**config.mk**
```make
export PLATFORM = asap7
export DESIGN_NAME = fetch_unit
export DESIGN_NICKNAME = d
export VERILOG_FILES = /design/src/rtl/rv32i_types.sv /design/src/rtl/fetch_hold_buf.sv /design/src/rtl/fetch_unit.sv
export SDC_FILE = /design/constraint.sdc
export NUM_CORES = 1
export LEC_CHECK = 0
export BUFFER_PORTS_ARGS = -buffer_cell BUFx2_ASAP7_75t_R
export CELL_PAD_IN_SITES_DETAIL_PLACEMENT = 2
export CELL_PAD_IN_SITES_GLOBAL_PLACEMENT = 2
export CORE_MARGIN = 1.5
export CORE_UTILIZATION = 30
export CORNER = BC
export CTS_CLUSTER_SIZE = 25
export DETAILED_ROUTE_END_ITERATION = 10
export GPL_TIMING_DRIVEN = 0
export PLACE_DENSITY = 0.88
export SLEW_MARGIN = 30
export SYNTH_ARGS = -nofsm -noshare
export SYNTH_HDL_FRONTEND = slang
export SYNTH_SLANG_ARGS = --single-unit
```
**constraint.sdc**
```tcl
# times in ps, capacitances in fF
create_clock -name clk -period 479 [get_ports clk]
set_input_delay 47.9 -clock clk [delete_from_list [all_inputs] [get_ports clk]]
set_output_delay 47.9 -clock clk [all_outputs]
set_load 1 [all_outputs]
```
**src/rtl/rv32i_types.sv**
```systemverilog
// Shared RV32I front-end types: fetch FSM encoding, reset PC and the bubble
// instruction that IF/ID loads on flush.
package rv32i_types;

    typedef enum logic [1:0] {
        FETCH,
        HOLD,
        KILL
    } fetch_state_t;

    localparam logic [31:0] NOP      = 32'h0000_0013;
    localparam logic [31:0] RESET_PC = 32'h0000_0060;

endpackage

```
**src/rtl/fetch_hold_buf.sv**
```systemverilog
// 32-bit holding register with synchronous clear (priority) and load.
// Used for the stalled instruction and for the pending redirect target.
module fetch_hold_buf (
    input  logic        clk,
    input  logic        clear,
    input  logic        load,
    input  logic [31:0] d,
    output logic [31:0] buf_q
);

    always_ff @(posedge clk) begin
        if (clear) begin
            buf_q <= 32'h0;
        end else if (load) begin
            buf_q <= d;
        end
    end

endmodule

```
**src/rtl/fetch_unit.sv**
```systemverilog
// IF stage: owns the PC, runs the I-memory read handshake and feeds IF/ID,
// absorbing ID stalls and EX redirects without losing or duplicating fetches.
module fetch_unit
    import rv32i_types::*;
#(
    parameter logic [31:0] RESET_PC  = rv32i_types::RESET_PC,
    parameter logic [31:0] NOP_INSTR = rv32i_types::NOP
) (
    input  logic        clk,
    input  logic        rst,
    output logic        imem_read,
    output logic [31:0] imem_address,
    input  logic        imem_resp,
    input  logic [31:0] imem_rdata,
    input  logic        stall,
    input  logic        redirect,
    input  logic [31:0] redirect_target,
    output logic        ifid_en,
    output logic        ifid_flush,
    output logic [31:0] ifid_pc,
    output logic [31:0] ifid_pc_plus4,
    output logic [31:0] ifid_instr
);

    fetch_state_t state_q, state_d;
    logic [31:0]  pc_q, pc_d;
    logic [31:0]  pc_plus4;
    logic [31:0]  hold_instr_q, pend_target_q;
    logic         hold_load, hold_clear;
    logic         pend_load;
    logic [31:0]  instr_src;

    assign pc_plus4      = pc_q + 32'd4;
    assign ifid_pc       = pc_q;
    assign ifid_pc_plus4 = pc_plus4;
    assign imem_address  = pc_q;
    assign instr_src     = (state_q == HOLD) ? hold_instr_q : imem_rdata;
    assign ifid_instr    = ifid_flush ? NOP_INSTR : instr_src;

    always_ff @(posedge clk) begin
        if (rst) begin
            state_q <= FETCH;
            pc_q    <= RESET_PC;
        end else begin
            state_q <= state_d;
            pc_q    <= pc_d;
        end
    end

    fetch_hold_buf u_hold_instr (
        .clk   (clk),
        .clear (hold_clear),
        .load  (hold_load),
        .d     (imem_rdata),
        .buf_q (hold_instr_q)
    );

    fetch_hold_buf u_pend_target (
        .clk   (clk),
        .clear (rst),
        .load  (pend_load),
        .d     (redirect_target),
        .buf_q (pend_target_q)
    );

    always_comb begin
        state_d    = state_q;
        pc_d       = pc_q;
        imem_read  = 1'b0;
        ifid_en    = 1'b0;
        ifid_flush = 1'b0;
        hold_load  = 1'b0;
        hold_clear = rst;
        pend_load  = 1'b0;

        if (!rst) begin
            unique case (state_q)
                FETCH: begin
                    imem_read = 1'b1;
                    if (imem_resp) begin
                        if (redirect) begin
                            pc_d       = redirect_target;
                            ifid_en    = 1'b1;
                            ifid_flush = 1'b1;
                        end else if (stall) begin
                            hold_load = 1'b1;
                            state_d   = HOLD;
                        end else begin
                            ifid_en = 1'b1;
                            pc_d    = pc_plus4;
                        end
                    end else if (redirect) begin
                        // The request at pc is already out; remember where to go once it lands.
                        pend_load  = 1'b1;
                        ifid_en    = 1'b1;
                        ifid_flush = 1'b1;
                        state_d    = KILL;
                    end else if (!stall) begin
                        ifid_en    = 1'b1;
                        ifid_flush = 1'b1;
                    end
                end
                HOLD: begin
                    if (redirect) begin
                        hold_clear = 1'b1;
                        pc_d       = redirect_target;
                        ifid_en    = 1'b1;
                        ifid_flush = 1'b1;
                        state_d    = FETCH;
                    end else if (!stall) begin
                        ifid_en = 1'b1;
                        pc_d    = pc_plus4;
                        state_d = FETCH;
                    end
                end
                KILL: begin
                    imem_read  = 1'b1;
                    ifid_en    = !stall || redirect;
                    ifid_flush = ifid_en;
                    pend_load  = redirect;
                    if (imem_resp) begin
                        pc_d    = redirect ? redirect_target : pend_target_q;
                        state_d = FETCH;
                    end
                end
                default: state_d = FETCH;
            endcase
        end
    end

endmodule
```
==> impl_metrics.json, run 1 <==
{
  "setup_viol": 0,
  "design_area_um2": 107.8,
  "startpoint": "ifid_pc[7]",
  "clockBufferDepth": 2,
  "fin_util_pct": 37.86,
  "antenna_cells": 0,
  "internal_power_mw": 0.5651,
  "grt_pass1_vias": 7385,
  "maxCapViolCount": 0,
  "die_h_um": 20.06,
  "cts_made_buffers": 9,
  "hold_violations": 0,
  "pwr-share-clk_pct": 29.2,
  "cp-start-kind": "flop",
  "cts_setup_buffers": 0,
  "grt_use_total_pct": 8.763,
  "synth_seq_cells": 98,
  "ys_seq_area_share_pct": 32.74,
  "setup_tns_ps": 0,
  "seq_power_share_pct": 44.1,
  "yosys_warnings": 1,
  "rr_startpoint": "ifid_pc[7]",
  "grt_max_degree": 18,
  "slowest_delay_ps": 55,
  "slew_viol_final": 0,
  "rows": 62,
  "wl_m2_mm": 1.165,
  "io_pins": 200,
  "drt_iter0_drc": 145,
  "cp_common_cell": "BUFx2",
  "fin_crit_sh_pct": 69.69,
  "num_vias": 7807,
  "avgRoutedWirePerCell_um": 2.880,
  "worstReg2RegEnd": "ifid_pc[31]",
  "relSlewSlack_pct": 80.58,
  "core_um2": 284.7,
  "switching_share_pct": 30.31,
  "r2r_cells": 6,
  "worst_pin_slew_ps": 62.14,
  "hold_class": "input pin to flop",
  "antenna_left": 0,
  "cts-resized-gates": 0,
  "grt_overflow_total": 0,
  "routed_via_density": 7.507,
  "die_w_um": 20.06,
  "start_util_pct": 30.66,
  "port_buffers": 197,
  "drt-total-wl_mm": 2.995,
  "firstDrtPassIters": 4,
  "clock-sinks": 98,
  "place_area_um2": 105.3,
  "dpl.hpwl_mm": 2.316,
  "synth_cells": 703,
  "grt_pass1_wl_mm": 4.411,
  "status": "finished clean",
  "gp_congestion": 0.5496,
  "worstSetupEndpointType": "primary output",
  "cts_tree": "built",
  "crit_end": "ifid_pc_plus4[26]",
  "cts-root-buf": "BUFx4",
  "netlist_area_um2": 87.29,
  "synth.distinct_cells": 35,
  "cp_max_fo": 10,
  "crit_chain": "OR4x2, OR3x1, BUFx2, NOR3x1, XNOR2x2, BUFx2",
  "final.setup_skew_ps": 5.758,
  "die_area_um2": 402.3,
  "power.switching_mw": 0.2458,
  "crit_type": "flop to primary output",
  "ff2ff_setup_slack_ps": 238,
  "m4RoutedLength_um": 308,
  "irDropWorstVdd_uv": 2045,
  "worstSkewPairLatency_ps": 54,
  "layout.nets": 980,
  "power_frac_comb_pct": 26.8,
  "avgSynthCellArea_um2": 0.1242,
  "p_leak_nw": 66.45,
  "hold_buffers": 0,
  "min_period_ps": 333.8,
  "dr_wl_m3_mm": 1.419,
  "synth_nets": 772,
  "arrival_ps": 286,
  "grt_setup_unrepaired": "no",
  "clk_pin_slew_ps": 27,
  "layout-drive-gt1-share_pct": 54.37,
  "area_delta_synth_final_pct": 23.52,
  "p_per_area_nw_per_um2": 7522,
  "htreeDepth": 3,
  "critPathSlowestCell": "DFFHQNx1",
  "synthFlopType": "DFFHQNx1",
  "post-route-drc-count": 0,
  "async_flop_share_pct": 0,
  "max_freq_ghz": 2.996,
  "crit_required_ps": 431
}
power by group through the flow:
stage	Clock [mW]	Combinational [mW]	Sequential (mW)
CTS	0.238	0.219	0.357
detailed placement	0	0.218	0.369
global placement	0	0.215	0.368
floorplan	0	0.142	0.366
finish	0.237	0.217	0.357
global route	0.245	0.227	0.359
area by class of cell:
cell class / count / area (um2)
multi-input combinational: 443 / 48.55
timing repair buffer: 197 / 14.36
clock buffer: 12 / 1.910
sequential: 98 / 28.58
fill: 1780 / 176.9
inverter: 68 / 2.989
buffer: 94 / 7.173
clock inverter: 4 / 0.6415
tap: 124 / 3.616
state kept, by name, summed over array words and instances (netlist names):
name / count
ifid_pc: 32
state_q: 2
u_hold_instr.buf_q: 32
u_pend_target.buf_q: 32
per-layer routing:
metal  track usage (%)  share of wire, %  vias up
M1                   -                 -     2853
M3               17.74                47      514
M2               19.61                39     4338
M6                   0                 0        0
M7                   0                 0        -
M4               3.002                10      102
M5               2.157               3.4        0
synthesized netlist by cell type (all sizes together) (6+ instances only):
master  instances  area [um2]
DFFHQN         98       28.58
AOI221          8       1.633
AO21           26       2.274
AND2           14       1.225
OR2             7      0.6124
XNOR2          19       3.076
AND3            6      0.5249
OR4            17       1.764
INV            68       2.989
OA21           57       5.817
NOR2           18       1.575
OR3            21       1.837
AO221          10       1.458
NAND2          81       7.086
OA211          83       9.681
BUF            94       7.173
OAI21          37       4.316
cells in the final DEF (no fill, tap or decap), types with 5 or more instances in the layout:
cell,instances
BUFx2,277
DFFHQNx1,98
OA211x2,83
NAND2x1,81
INVx1,67
OA21x2,57
OAI21x1,37
AO21x1,26
OR3x1,21
NOR2x1,18
XNOR2x2,17
OR4x1,15
AND2x2,14
BUFx3,12
AO221x1,10
BUFx4,9
AOI221x1,8
OR2x2,7
AND3x1,6
AO222x2,5
cell families (layout without fill, tap and decap cells):
logic type | count (synthesis) | after routing | share of synthesized area, %
and+or+nand+nor | 177 | 177 | 18.62
buffers and inverters | 162 | 375 | 11.64
DFF | 98 | 98 | 32.74
xor gates and xnor gates | 20 | 20 | 3.708
AOI/OAI and AO/OA | 246 | 246 | 33.29
critical path, delay by kind of cell, from the launching register on:
kind / cells / cell delay, ps
AND/OR/NAND/NOR: 3 / 102
flip-flops: 1 / 55
buffers and inverters: 2 / 46
XOR/XNOR: 1 / 28
worst min-delay path by stage:
| stage | start | end | cells past startpoint |
|---|---|---|---|
| floorplan | u_pend_target.buf_q[20] | u_pend_target.buf_q[20] | 2 |
| global placement | u_pend_target.buf_q[30] | u_pend_target.buf_q[30] | 2 |
| detailed placement | u_pend_target.buf_q[20] | u_pend_target.buf_q[20] | 2 |
| CTS | redirect_target[21] | u_pend_target.buf_q[21] | 2 |
| global route | redirect_target[21] | u_pend_target.buf_q[21] | 2 |
| finish | redirect_target[21] | u_pend_target.buf_q[21] | 2 |
metrics by stage:
step                power, mW  hold WS [ps]  cells  setup WS (ps)
floorplan              0.5085         44.69    703          236.1
finish                 0.8110         7.716   1040          145.2
global route           0.8316         6.114   1040          134.5
global placement       0.5836         45.54   1024          198.0
CTS                    0.8142         7.144   1040          143.9
detailed placement     0.5869         46.05   1024          197.2
(Power assumes the default switching activity.)
==> inputs of run 2 (changes only) <==
--- a/config.mk
+++ b/config.mk
@@ -14,7 +14,7 @@
 export CTS_CLUSTER_SIZE = 25
 export DETAILED_ROUTE_END_ITERATION = 10
 export GPL_TIMING_DRIVEN = 0
-export PLACE_DENSITY = 0.88
+export PLACE_DENSITY = 0.91
 export SLEW_MARGIN = 30
 export SYNTH_ARGS = -nofsm -noshare
 export SYNTH_HDL_FRONTEND = slang
==> constraint.sdc (replaced) <==
# times in ps, capacitances in fF
create_clock -name clk -period 305 [get_ports clk]
set_input_delay 30.5 -clock clk [delete_from_list [all_inputs] [get_ports clk]]
set_output_delay 30.5 -clock clk [all_outputs]
set_load 1 [all_outputs]
==> run 2 against run 1 <==
Setup slack got worse by 140 ps; clock power increased by 51%; global-route usage increased by 0.73 points; via count is 4.8% higher; register-to-register slack worse by 180 ps; first-iteration DRC count down 6.2%; combinational power rose by 70%; sequential power up 57%; cell area is 5.4% higher; power up 59%; utilization rose by 2.1 points; critical path depth rose by 1; critical path type unchanged; critical endpoint is now ifid_pc_plus4[28].
==> impl_metrics.json, run 2 (synthesis results as in run 1) <==
{
  "slew_viol_final": 0,
  "worstSkewPairLatency_ps": 52,
  "crit_chain": "BUFx6f, OR5x1, BUFx6f, OR3x1, OR4x1, XNOR2x2, BUFx3",
  "fin_crit_sh_pct": 98.47,
  "io_pins": 200,
  "final.setup_skew_ps": 4.883,
  "drt_iter0_drc": 136,
  "grt_pass1_wl_mm": 4.761,
  "crit_required_ps": 275,
  "cp-start-kind": "flop",
  "cts_tree": "built",
  "crit_type": "flop to primary output",
  "hold_class": "input pin to flop",
  "crit_buf_inv": 3,
  "start_util_pct": 30.66,
  "area_delta_synth_final_pct": 30.25,
  "layout-drive-gt1-share_pct": 58.73,
  "cp_common_cell": "BUFx6f",
  "grt_overflow_total": 0,
  "antenna_left": 0,
  "routed_via_density": 7.335,
  "layout_common_cells": "BUFx2, DFFHQNx1, OA211x2",
  "status": "finished clean",
  "arrival_ps": 270,
  "num_vias": 8179,
  "port_buffers": 197,
  "relSlewSlack_pct": 78.97,
  "grt_max_degree": 17,
  "clk_pin_slew_ps": 25,
  "final_common_cell": "BUFx2",
  "clock-sinks": 98,
  "firstDrtPassIters": 4,
  "cts-root-buf": "BUFx4",
  "hold_violations": 0,
  "setup_tns_ps": 0,
  "rows": 62,
  "die_area_um2": 402.3,
  "crit_family": "simple AND/OR/NAND/NOR gates",
  "ff2ff_setup_slack_ps": 60,
  "cp_max_fo": 7,
  "worstSetupEndpointType": "primary output",
  "p_leak_nw": 71.35,
  "layout.nets": 1056,
  "worst_pin_slew_ps": 67.30,
  "core_um2": 284.7,
  "die_w_um": 20.06,
  "setup_viol": 0,
  "avgRoutedWirePerCell_um": 2.984,
  "p_per_area_nw_per_um2": 11350,
  "maxCapViolCount": 0,
  "max_freq_ghz": 3.330,
  "setup_ws_ps": 4.678,
  "grt_pass1_vias": 7870,
  "gp_congestion": 0.5595,
  "critPathSlowestCell": "DFFHQNx1",
  "drt-total-wl_mm": 3.327,
  "min_period_ps": 300.3,
  "slowest_delay_ps": 43,
  "antenna_cells": 0,
  "post-route-drc-count": 0,
  "htreeDepth": 3,
  "clockBufferDepth": 2,
  "grt_use_total_pct": 9.492,
  "die_h_um": 20.06,
  "place_ws_ps": 47.73,
  "irDropWorstVdd_uv": 3286,
  "dpl.hpwl_mm": 2.310,
  "cts_made_buffers": 9
}
==> run 2: cell count changes in the layout (fill, tap and decap cells not counted) <==
cell          previous run  this run
BUFx2                  277       340
BUFx3                   12        23
DFFHQNx1                98        92
DFFHQNx2                 0         6
BUFx6f                   2         4
NOR3x1                   4         2
NOR3x2                   0         2
CKINVDCx6p67             1         0
INVx5                    1         0
INVx6                    1         2
OR3x1                   21        20
OR3x2                    0         1
==> run 2: through the flow <==
stage               util (%)  cells  cell area (um2)  hold slack [ps]  total power [mW]
global route           39.93   1115            113.7            1.935             1.325
floorplan                  -    703            87.29            36.07            0.7986
detailed placement     36.97   1024            105.3            45.87            0.9210
CTS                    39.44   1104            112.3            2.488             1.286
finish                 39.93   1115            113.7            3.533             1.290
global placement       36.97   1024            105.3            45.49            0.9159
==> run 2: worst min-delay path, stage by stage <==
cell and delay [ps]:
BUFx2 10, BUFx2 13, OA21x2 16
==> run 2: area by class of cell <==
class / count / area [um2]
Buffer: 94 / 7.305
Clock buffer: 12 / 1.910
Clock inverter: 3 / 0.3062
Fill cell: 1784 / 171.1
Inverter: 68 / 2.989
Multi-Input combinational cell: 443 / 48.83
Sequential cell: 98 / 28.66
Tap cell: 124 / 3.616
Timing Repair Buffer: 273 / 20.08
==> run 2: final timing paths <==
kind | endpoint | startpoint | depth (start not counted)
max | ifid_pc_plus4[28] | ifid_pc[2] | 7
min | u_pend_target.buf_q[7] | redirect_target[7] | 3
max reg2reg | ifid_pc[27] | ifid_pc[2] | 8
min reg2reg | u_pend_target.buf_q[29] | u_pend_target.buf_q[29] | 2
==> run 2: timing repair <==
action                                  in CTS  in global routing
endpoints found under the setup margin       2                  6
setup buffers                                0                 11
resized for setup                            5                 10
pin swaps                                    0                  5
gates cloned                                 0                  0
hold buffers                                65                  0
endpoints found under the hold margin       65                  0
==> run 2: metal layers <==
layer / wire (um) / GRT usage [%] / vias to the layer above
M7: 0 / 0 / -
M6: 0 / 0 / 0
M5: 105 / 2.107 / 0
M4: 335 / 3.566 / 115
M3: 1707 / 20.90 / 531
M2: 1179 / 19.16 / 4532
M1: - / - / 3001
==> run 2: where the power goes <==
group          internal, mW  total, mW  switching, mW
clock network         0.174      0.359          0.186
logic                 0.200      0.369          0.169
registers             0.528      0.562         0.0344
total                 0.901       1.29          0.389
==> inputs of run 3 (changes only) <==
==> constraint.sdc (replaced) <==
# times in ps, capacitances in fF
create_clock -name clk -period 305 [get_ports clk]
set_input_delay 30.5 -clock clk [delete_from_list [all_inputs] [get_ports clk]]
set_output_delay 30.5 -clock clk [all_outputs]
set_load 5 [all_outputs]
==> run 3 against run 2 <==
The flow now finishes with violations (negative setup slack); combinational power up 21%; routed wire length down 0.42%; setup slack worse by 5.4 ps; maximum frequency down 1.8%; cell count about the same; cell area up 0.37%; non-clock buffer count up 1; via count up 0.23%; sequential share of layout area down 0.11 points; global-route usage down 0.067 points; critical path type unchanged; largest power group unchanged.
==> impl_metrics.json, run 3 (synthesis results as in run 1) <==
{
  "maxCapViolCount": 0,
  "slew_viol_final": 0,
  "p_leak_nw": 72.13,
  "use_m3_pct": 20.62,
  "core_um2": 284.7,
  "antenna_cells": 0,
  "firstDrtPassIters": 4,
  "grt_pass1_wl_mm": 4.732,
  "wl_m2_mm": 1.184,
  "post-route-drc-count": 0,
  "io_pins": 200,
  "drt-total-wl_mm": 3.313,
  "setup_viol": 1,
  "hold_violations": 0,
  "fin_crit_sh_pct": 100.2,
  "setup_tns_ps": -0.7153,
  "crit_type": "flop to primary output",
  "final.setup_skew_ps": 4.906,
  "m4RoutedLength_um": 336,
  "routed_via_density": 7.346,
  "dr_wl_m3_mm": 1.688,
  "die_h_um": 20.06,
  "avgRoutedWirePerCell_um": 2.969,
  "relSlewSlack_pct": 80.08,
  "cts_made_buffers": 9,
  "busiest_layer": "M3",
  "grt_setup_unrepaired": "yes",
  "clk_pin_slew_ps": 25,
  "cp-start-kind": "flop",
  "grt_pass1_vias": 7811,
  "antenna_left": 0,
  "die_area_um2": 402.3,
  "clockBufferDepth": 2,
  "worstSkewPairLatency_ps": 53,
  "irDropWorstVdd_uv": 3404,
  "min_period_ps": 305.7,
  "crit_required_ps": 275,
  "max_freq_ghz": 3.271,
  "final_common_cell": "BUFx2",
  "place_area_um2": 105.3,
  "fin_cells": 1116,
  "num_vias": 8198,
  "arrival_ps": 275,
  "clock-sinks": 98,
  "status": "finished with violations",
  "worstSetupEndpointType": "primary output",
  "gp_congestion": 0.5595,
  "grt_overflow_total": 0,
  "cts-root-buf": "BUFx4",
  "htreeDepth": 3,
  "hold_class": "input pin to flop",
  "die_w_um": 20.06,
  "cts_tree": "built",
  "place_inst": 1024,
  "layout.nets": 1057,
  "grt_use_m4_pct": 3.700,
  "worst_pin_slew_ps": 63.74,
  "port_buffers": 197,
  "cp_max_fo": 8,
  "p_per_area_nw_per_um2": 12010,
  "dpl.hpwl_mm": 2.310,
  "grt_use_total_pct": 9.425,
  "drt_iter0_drc": 228,
  "m2_usage_pct": 18.97,
  "rows": 62,
  "area_delta_synth_final_pct": 30.73,
  "setup_ws_ps": -0.7153,
  "grt_max_degree": 17,
  "violations": "negative setup slack",
  "layout-drive-gt1-share_pct": 59.07,
  "start_util_pct": 30.66,
  "design_area_um2": 114.1,
  "layout_common_cells": "BUFx2, DFFHQNx1, OA211x2"
}
[run 3: routing by layer]
metal | share of wire, % | vias to the layer above
M7 | 0 | -
M6 | 0 | 0
M2 | 36 | 4532
M4 | 10 | 118
M3 | 51 | 543
M1 | - | 3003
M5 | 3.1 | 2
[run 3: timing repair]
item                                    in CTS  in global routing
hold buffers                                65                  0
setup buffers                                1                 11
endpoints found under the hold margin       65                  0
endpoints found under the setup margin       4                 30
pin swaps                                    1                  5
gates resized for setup                      9                 14
[run 3: stage by stage]
step / hold slack, ps / power [mW] / setup slack (ps) / util (%)
after floorplan: 36.07 / 0.8772 / 57.72 / -
after global placement: 45.49 / 0.9956 / 44.70 / 36.97
after detailed placement: 45.87 / 1.001 / 41.96 / 36.97
after CTS: 2.488 / 1.366 / -0.8528 / 39.54
after global routing: 2.273 / 1.404 / -4.628 / 40.08
final: 3.980 / 1.370 / -0.7153 / 40.08
[run 3: critical path, stage by stage, from the launching register on]
cell	delay, ps
DFFHQNx2	55
OR4x1	32
BUFx6f	17
OR2x2	18
BUFx3	20
OR4x1	37
XNOR2x2	25
BUFx6f	14
[run 3: layout make-up]
type                       count  area, um2
fill                        1780      170.6
multi-input combinational    443      48.96
inverter                      68      3.003
clock buffer                  12      1.910
buffer                        94      7.363
sequential                    98      28.65
timing repair buffer         274      20.31
clock inverter                 3     0.3062
tap                          124      3.616
[run 3: path summary, 6_finish.rpt]
path / from / end / slack [ps] / depth (start not counted)
setup / recovery: ifid_pc[18] / ifid_pc_plus4[28] / -0.7 / 7
hold / removal: redirect_target[21] / u_pend_target.buf_q[21] / 4 / 3
setup reg to reg: ifid_pc[18] / ifid_pc[27] / 44 / 9
hold reg to reg: u_pend_target.buf_q[30] / u_pend_target.buf_q[30] / 47 / 2
[run 3: power by group]
| part | internal [mW] | switching, mW |
|---|---|---|
| Combinational | 0.201 | 0.246 |
| Clock | 0.174 | 0.187 |
| Sequential | 0.528 | 0.0344 |
| Total | 0.902 | 0.468 |
